`src/rtl/post_code_qspi_slave.sv`:
```
// post_code_qspi_slave: queues POST-code writes snooped from LPC and serves
// them to an external QSPI host as framed 4-bit nibbles (tag, then data MSB
// first). Host pins are oversampled in the sys_clk domain.
// Optional build macro: POST_CODE_DEDUP_EN drops a write equal to the most
// recently accepted entry.
module post_code_qspi_slave #(
  parameter int DATA_W = 8,
  parameter int DEPTH  = 16,
  parameter int NPORTS = 2
) (
  input  logic                     sys_clk,
  input  logic                     rst,
  input  logic                     code_valid,
  input  logic [3:0]               code_port,
  input  logic [DATA_W-1:0]        code_data,
  input  logic                     qspi_cs_n,
  input  logic                     qspi_sck,
  output logic [3:0]               qspi_out,
  output logic                     qspi_int,
  output logic                     fifo_ovf,
  output logic [$clog2(DEPTH):0]   fifo_level
);

  localparam int AW  = $clog2(DEPTH);
  localparam int LW  = AW + 1;
  localparam int NIB = 1 + DATA_W / 4;
  localparam int EW  = 4 * NIB;
  localparam int KW  = $clog2(NIB);

  localparam logic [4:0]    NP       = 5'(NPORTS);
  localparam logic [LW-1:0] FULL_LVL = LW'(DEPTH);
  localparam logic [KW-1:0] K_LAST   = KW'(NIB - 1);

  typedef enum logic [1:0] {IDLE, SEND, DONE} state_t;

  state_t          state, state_nxt;
  logic            cs_s1, cs_s2, cs_d;
  logic            sck_s1, sck_s2, sck_d;
  logic            cs_fall, cs_rise, sck_rise;

  logic [EW-1:0]   mem [DEPTH];
  logic [AW-1:0]   wr_ptr, rd_ptr;
  logic [EW-1:0]   head, entry_in;
  logic            empty, full, port_ok, dup, push_req, push, pop, drop;
  logic [LW-1:0]   level_nxt;

  logic [EW-1:0]   shift, shift_nxt;
  logic [KW-1:0]   k, k_nxt;
  logic            frame_vld, frame_vld_nxt;
  logic [3:0]      out_nxt;

  // Two-flop synchronisers plus one delay stage for edge detection
  always_ff @(posedge sys_clk or posedge rst) begin
    if (rst) begin
      {cs_s1, cs_s2, cs_d}    <= '1;
      {sck_s1, sck_s2, sck_d} <= '0;
    end else begin
      cs_s1  <= qspi_cs_n;
      cs_s2  <= cs_s1;
      cs_d   <= cs_s2;
      sck_s1 <= qspi_sck;
      sck_s2 <= sck_s1;
      sck_d  <= sck_s2;
    end
  end

  assign cs_fall  = cs_d & ~cs_s2;
  assign cs_rise  = ~cs_d & cs_s2;
  assign sck_rise = sck_s2 & ~sck_d;

  // FIFO status and push qualification
  assign entry_in = {code_port, code_data};
  assign head     = mem[rd_ptr];
  assign empty    = (fifo_level == '0);
  assign full     = (fifo_level == FULL_LVL);
  assign port_ok  = code_valid && ({1'b0, code_port} < NP);

`ifdef POST_CODE_DEDUP_EN
  logic          last_vld;
  logic [EW-1:0] last_entry;

  // Remember the most recently accepted entry for duplicate suppression
  always_ff @(posedge sys_clk or posedge rst) begin
    if (rst) begin
      last_vld   <= 1'b0;
      last_entry <= '0;
    end else if (push) begin
      last_vld   <= 1'b1;
      last_entry <= entry_in;
    end
  end

  assign dup = last_vld && (last_entry == entry_in);
`else
  assign dup = 1'b0;
`endif

  // A pop in the same cycle frees the slot, so a push into a full FIFO is kept
  assign push_req = port_ok && !dup;
  assign push     = push_req && (!full || pop);
  assign drop     = push_req && full && !pop;

  // Next occupancy from the push/pop pair
  always_comb begin
    level_nxt = fifo_level;
    case ({push, pop})
      2'b10:   level_nxt = fifo_level + LW'(1);
      2'b01:   level_nxt = fifo_level - LW'(1);
      default: level_nxt = fifo_level;
    endcase
  end

  // FIFO pointers, occupancy, interrupt and sticky overflow
  always_ff @(posedge sys_clk or posedge rst) begin
    if (rst) begin
      wr_ptr     <= '0;
      rd_ptr     <= '0;
      fifo_level <= '0;
      qspi_int   <= 1'b0;
      fifo_ovf   <= 1'b0;
    end else begin
      if (push) wr_ptr <= wr_ptr + AW'(1);
      if (pop)  rd_ptr <= rd_ptr + AW'(1);
      fifo_level <= level_nxt;
      qspi_int   <= (level_nxt != '0);
      fifo_ovf   <= fifo_ovf | drop;
    end
  end

  // FIFO storage write port
  always_ff @(posedge sys_clk) begin
    if (push) mem[wr_ptr] <= entry_in;
  end

  // Host FSM state register
  always_ff @(posedge sys_clk or posedge rst) begin
    if (rst) state <= IDLE;
    else     state <= state_nxt;
  end

  // Host FSM next-state logic
  always_comb begin
    state_nxt = state;
    case (state)
      IDLE:    if (cs_fall) state_nxt = SEND;
      SEND: begin
        if (cs_rise)                        state_nxt = IDLE;
        else if (sck_rise && (k == K_LAST)) state_nxt = DONE;
      end
      DONE:    if (cs_rise) state_nxt = IDLE;
      default: state_nxt = IDLE;
    endcase
  end

  // Host FSM outputs: frame latch, nibble index, presented nibble, pop
  always_comb begin
    out_nxt       = qspi_out;
    k_nxt         = k;
    shift_nxt     = shift;
    frame_vld_nxt = frame_vld;
    pop           = 1'b0;
    case (state)
      IDLE: begin
        out_nxt = '0;
        k_nxt   = '0;
        if (cs_fall) begin
          frame_vld_nxt = !empty;
          shift_nxt     = empty ? '1 : head;
          out_nxt       = empty ? 4'hF : head[EW-1 -: 4];
        end
      end
      SEND: begin
        if (cs_rise) begin
          out_nxt = '0;
          k_nxt   = '0;
        end else if (sck_rise) begin
          if (k == K_LAST) begin
            out_nxt = 4'hF;
            pop     = frame_vld;
          end else begin
            k_nxt     = k + KW'(1);
            shift_nxt = {shift[EW-5:0], 4'hF};
            out_nxt   = shift[EW-5 -: 4];
          end
        end
      end
      DONE: begin
        if (cs_rise) begin
          out_nxt = '0;
          k_nxt   = '0;
        end else begin
          out_nxt = 4'hF;
        end
      end
      default: begin
        out_nxt = '0;
        k_nxt   = '0;
      end
    endcase
  end

  // Registered frame datapath and host output
  always_ff @(posedge sys_clk or posedge rst) begin
    if (rst) begin
      qspi_out  <= '0;
      k         <= '0;
      shift     <= '0;
      frame_vld <= 1'b0;
    end else begin
      qspi_out  <= out_nxt;
      k         <= k_nxt;
      shift     <= shift_nxt;
      frame_vld <= frame_vld_nxt;
    end
  end

endmodule

```
`config.mk`:
```
export PLATFORM = asap7
export DESIGN_NAME = post_code_qspi_slave
export DESIGN_NICKNAME = d
export VERILOG_FILES = /design/src/rtl/post_code_qspi_slave.sv
export SDC_FILE = /design/constraint.sdc
export NUM_CORES = 1
export LEC_CHECK = 0
export ABC_AREA = 1
export BUFFER_PORTS_ARGS = -buffer_cell BUFx2_ASAP7_75t_R
export CAP_MARGIN = 0
export CORE_MARGIN = 2
export CORE_UTILIZATION = 29
export CORNER = BC
export CTS_CLUSTER_SIZE = 25
export DETAILED_ROUTE_END_ITERATION = 12
export PLACE_DENSITY = 0.44
export SLEW_MARGIN = 20
export SYNTH_ARGS = -nofsm -noshare
export SYNTH_HDL_FRONTEND = slang
export SYNTH_SLANG_ARGS = --single-unit
```
`constraint.sdc`:
```
# times in ps, capacitances in fF
create_clock -name sys_clk -period 415 [get_ports sys_clk]
set_input_delay 20.75 -clock sys_clk [delete_from_list [all_inputs] [get_ports sys_clk]]
set_output_delay 20.75 -clock sys_clk [all_outputs]
set_load 2 [all_outputs]
```
==> flow_metrics.py <==
metrics = {
    "critical_path": {
        "r2r_start": "k[1]",
        "start_kind": "register",
        "critical_path.most_common_cell": "NOR2x2",
        "critPathLaunch": "k[1]",
        "required_ps": 470,
        "critical_path_arrival_ps": 365,
        "reg2reg_setup_slack_ps": 106,
        "crit_path_end_kind": "register",
        "crit_chain": "INVx1, NAND2x1, NOR2x2, INVx4, NOR2x2, NOR2x2, NOR2x2, AND3x1, NAND2x1, BUFx3, NAND2x1, OA21x2",
        "reg2reg_depth": 12,
        "critPathKind": "reg2reg",
        "reg2reg_to": "mem[2][6]",
        "cpPeakStageDelay_ps": 52,
        "slowest_stage": "AND3x1",
        "cp_max_fo": 17,
    },
    "power": {
        "internal_power_mw": 1.935,
        "ir_drop_mv": 4.069,
        "p_sw_share_pct": 30.91,
        "p_per_area_nw_per_um2": 16780,
        "leakage_nw": 105.9,
        "p_comb_share_pct": 27.9,
        "p_total_mw": 2.801,
        "seqPwrFrac_pct": 46.7,
        "clockPowerShare_pct": 25.4,
        "p_sw_uw": 865.8,
    },
    "timing": {
        "worst_slack_ps": 105.6,
        "hold_viol": 0,
        "worstMarginPinSlew_ps": 155.6,
        "fin_worst_skew_ps": 7.286,
        "finalSetupViolCount": 0,
        "period_share_pct": 74.55,
        "relSlewSlack_pct": 51.36,
        "final_max_slew_viol_count": 0,
        "finalCriticalPeriod_ps": 309.4,
        "rsz0062_at_grt": "no",
        "setup_tns_ps": 0,
        "timing.fmax_mhz": 3232,
        "hold_ws_ps": 2.564,
    },
    "cells_and_area": {
        "final_util_pct": 31.99,
        "area_growth_pct": 8.225,
        "fin_cells": 1385,
        "n_fill_cell": 2449,
        "drive_gt1_share_pct": 26.05,
        "nets": 1226,
        "fin_area_um2": 166.9,
        "diodes": 0,
    },
    "route": {
        "wl_m4_um": 165,
        "dr.pass1.iters": 4,
        "vias_per_cell": 7.188,
        "wl_m3_mm": 1.745,
        "drc": 0,
        "wl_m2_mm": 1.734,
        "drt_iter0_markers": 228,
        "wl_mm": 3.691,
        "wl_per_cell_um": 2.665,
        "via_count": 9955,
        "drtAntennaViolNets": 0,
    },
    "synth": {
        "syn_area_per_cell_um2": 0.1341,
        "ys_types": 35,
        "synthArstFlopShare_pct": 16.52,
        "ys_warn_count": 1,
        "syn_inst": 1150,
        "yosys.area.top_type": "DFFHQNx1",
        "synth_top_area_share_pct": 36.31,
        "ys_seq_area_share_pct": 45.65,
        "yosysMostFrequentCell": "DFFHQNx1",
        "synthTopCellsByCount": "DFFHQNx1, AO21x1, INVx1",
        "synth.cell_area_um2": 154.2,
        "synthFlopType": "DFFHQNx1",
        "ys_ff_latch": 230,
        "yosys-top-cells-area": "DFFHQNx1, DFFASRHQNx1, OA21x2, AO21x1, NAND2x1",
    },
    "cts": {
        "cts_buffer_depth": 3,
        "root_buffer": "BUFx8",
        "clk_latency_ps": 66,
        "clock_sinks": 230,
        "cts_tree": "done",
        "cts_max_level": 1,
        "path_clk_slew_ps": 15,
        "cts.repair.resized": 0,
        "postCtsSetupRepairBufs": 0,
        "cts_buffers": 15,
    },
    "run": {
        "cap_viol_max_count": 0,
    },
    "floorplanning": {
        "pin_count": 28,
        "num_rows": 84,
        "dieArea_um2": 732.2,
        "core_area_um2": 521.7,
        "start_util_pct": 29.56,
        "die_h_um": 27.06,
        "dieWidth_um": 27.06,
    },
    "worst_hold_path": {
        "hold_end": "mem[6][2]",
        "hp-start": "code_data[2]",
        "min-delay-path-class": "in2reg",
        "holdPathStages": 3,
    },
    "global_routing": {
        "grt_max_degree": 54,
        "gr-total-overflow": 0,
        "grt_first_pass_wirelength_mm": 5.440,
        "grt_pass1_vias": 8733,
        "grt_usage_pct": 5.969,
    },
    "outcome": {
        "status": "complete, no violations",
    },
    "placed_design": {
        "io_buffers": 27,
        "finalWeightedCongestion": 0.5531,
        "dp.cells": 1323,
        "dp_hpwl_mm": 2.402,
        "placed_area_um2": 158.0,
        "post-place-ws_ps": 105.6,
    },
}
worst max-delay path, delay by kind of cell, from the launching register on:
kind | cells | cell delay [ps]
compound gates | 1 | 17
buf+inv | 3 | 53
flops | 1 | 43
simple gates | 8 | 175
power groups by stage:
stage / clock [mW] / combinational, mW / sequential, mW
4_1_cts: 0.723 / 0.786 / 1.31
6_report: 0.712 / 0.782 / 1.31
3_3_place_gp: 0 / 0.774 / 1.34
2_1_floorplan: 0 / 0.698 / 1.32
5_1_grt: 0.747 / 0.822 / 1.32
3_5_place_dp: 0 / 0.775 / 1.34
what timing repair did:
| action | CTS | global route |
|---|---|---|
| endpoints found under the setup margin | 0 | 0 |
| endpoints found under the hold margin | 107 | 1 |
| hold buffers | 35 | 1 |
layout by cell type (no fill, tap or decap), types with 13 or more instances in the layout:
master,count
AND3x1,13
AOI21x1,39
TIEHIx1,38
AO221x1,32
BUFx2,66
AND2x2,33
NAND2x2,14
AO21x1,154
NOR2x1,77
DFFASRHQNx1,38
NAND2x1,115
OA21x2,137
OAI21x1,16
INVx1,154
DFFHQNx1,192
state kept, by name (all words and copies together), names as in the netlist, 2 cells and up:
register and cells:
shift 8, fifo_level 5, wr_ptr 4, qspi_out 4, k 2, state 2, rd_ptr 4, mem 192
layout make-up:
class	instances	area [um^2]	area share (%)
multi-input cells	691	71.06	42.58
well taps	168	4.899	2.935
clock inverters	4	0.6415	0.3844
clock buffers	22	5.613	3.363
repair buffers	75	5.642	3.381
inverters	157	6.984	4.185
tie cells	38	1.662	0.9959
flip-flops and latches	230	70.39	42.18
per-layer routing:
metal	global-route usage, %	vias up	part of all wire, %
M7	0	-	0
M6	0	0	0
M5	0.8121	0	1.2
M4	0.9918	31	4.5
M3	11.87	300	47
M2	15.16	5785	47
M1	-	3839	-
worst max path at each step:
stage | to | slack (ps) | cells after the start
floorplan | qspi_int | 140 | 16
global placement | mem[2][6] | 110 | 10
detailed placement | mem[2][6] | 106 | 12
CTS | mem[2][6] | 109 | 12
global route | mem[2][6] | 94 | 12
finish | mem[2][6] | 106 | 12
logic make-up (layout without fill, tap and decap cells):
family	Yosys count	after routing	share of synthesized area, %
simple gates	276	276	17.20
flops	230	230	45.65
other cells	1	38	0.02836
buf+inv	228	258	8.244
fa+ha+maj	1	1	0.1324
compound gates	404	404	27.71
xor+xnor	10	10	1.040
Note: power is estimated with default switching activity, not from simulation.
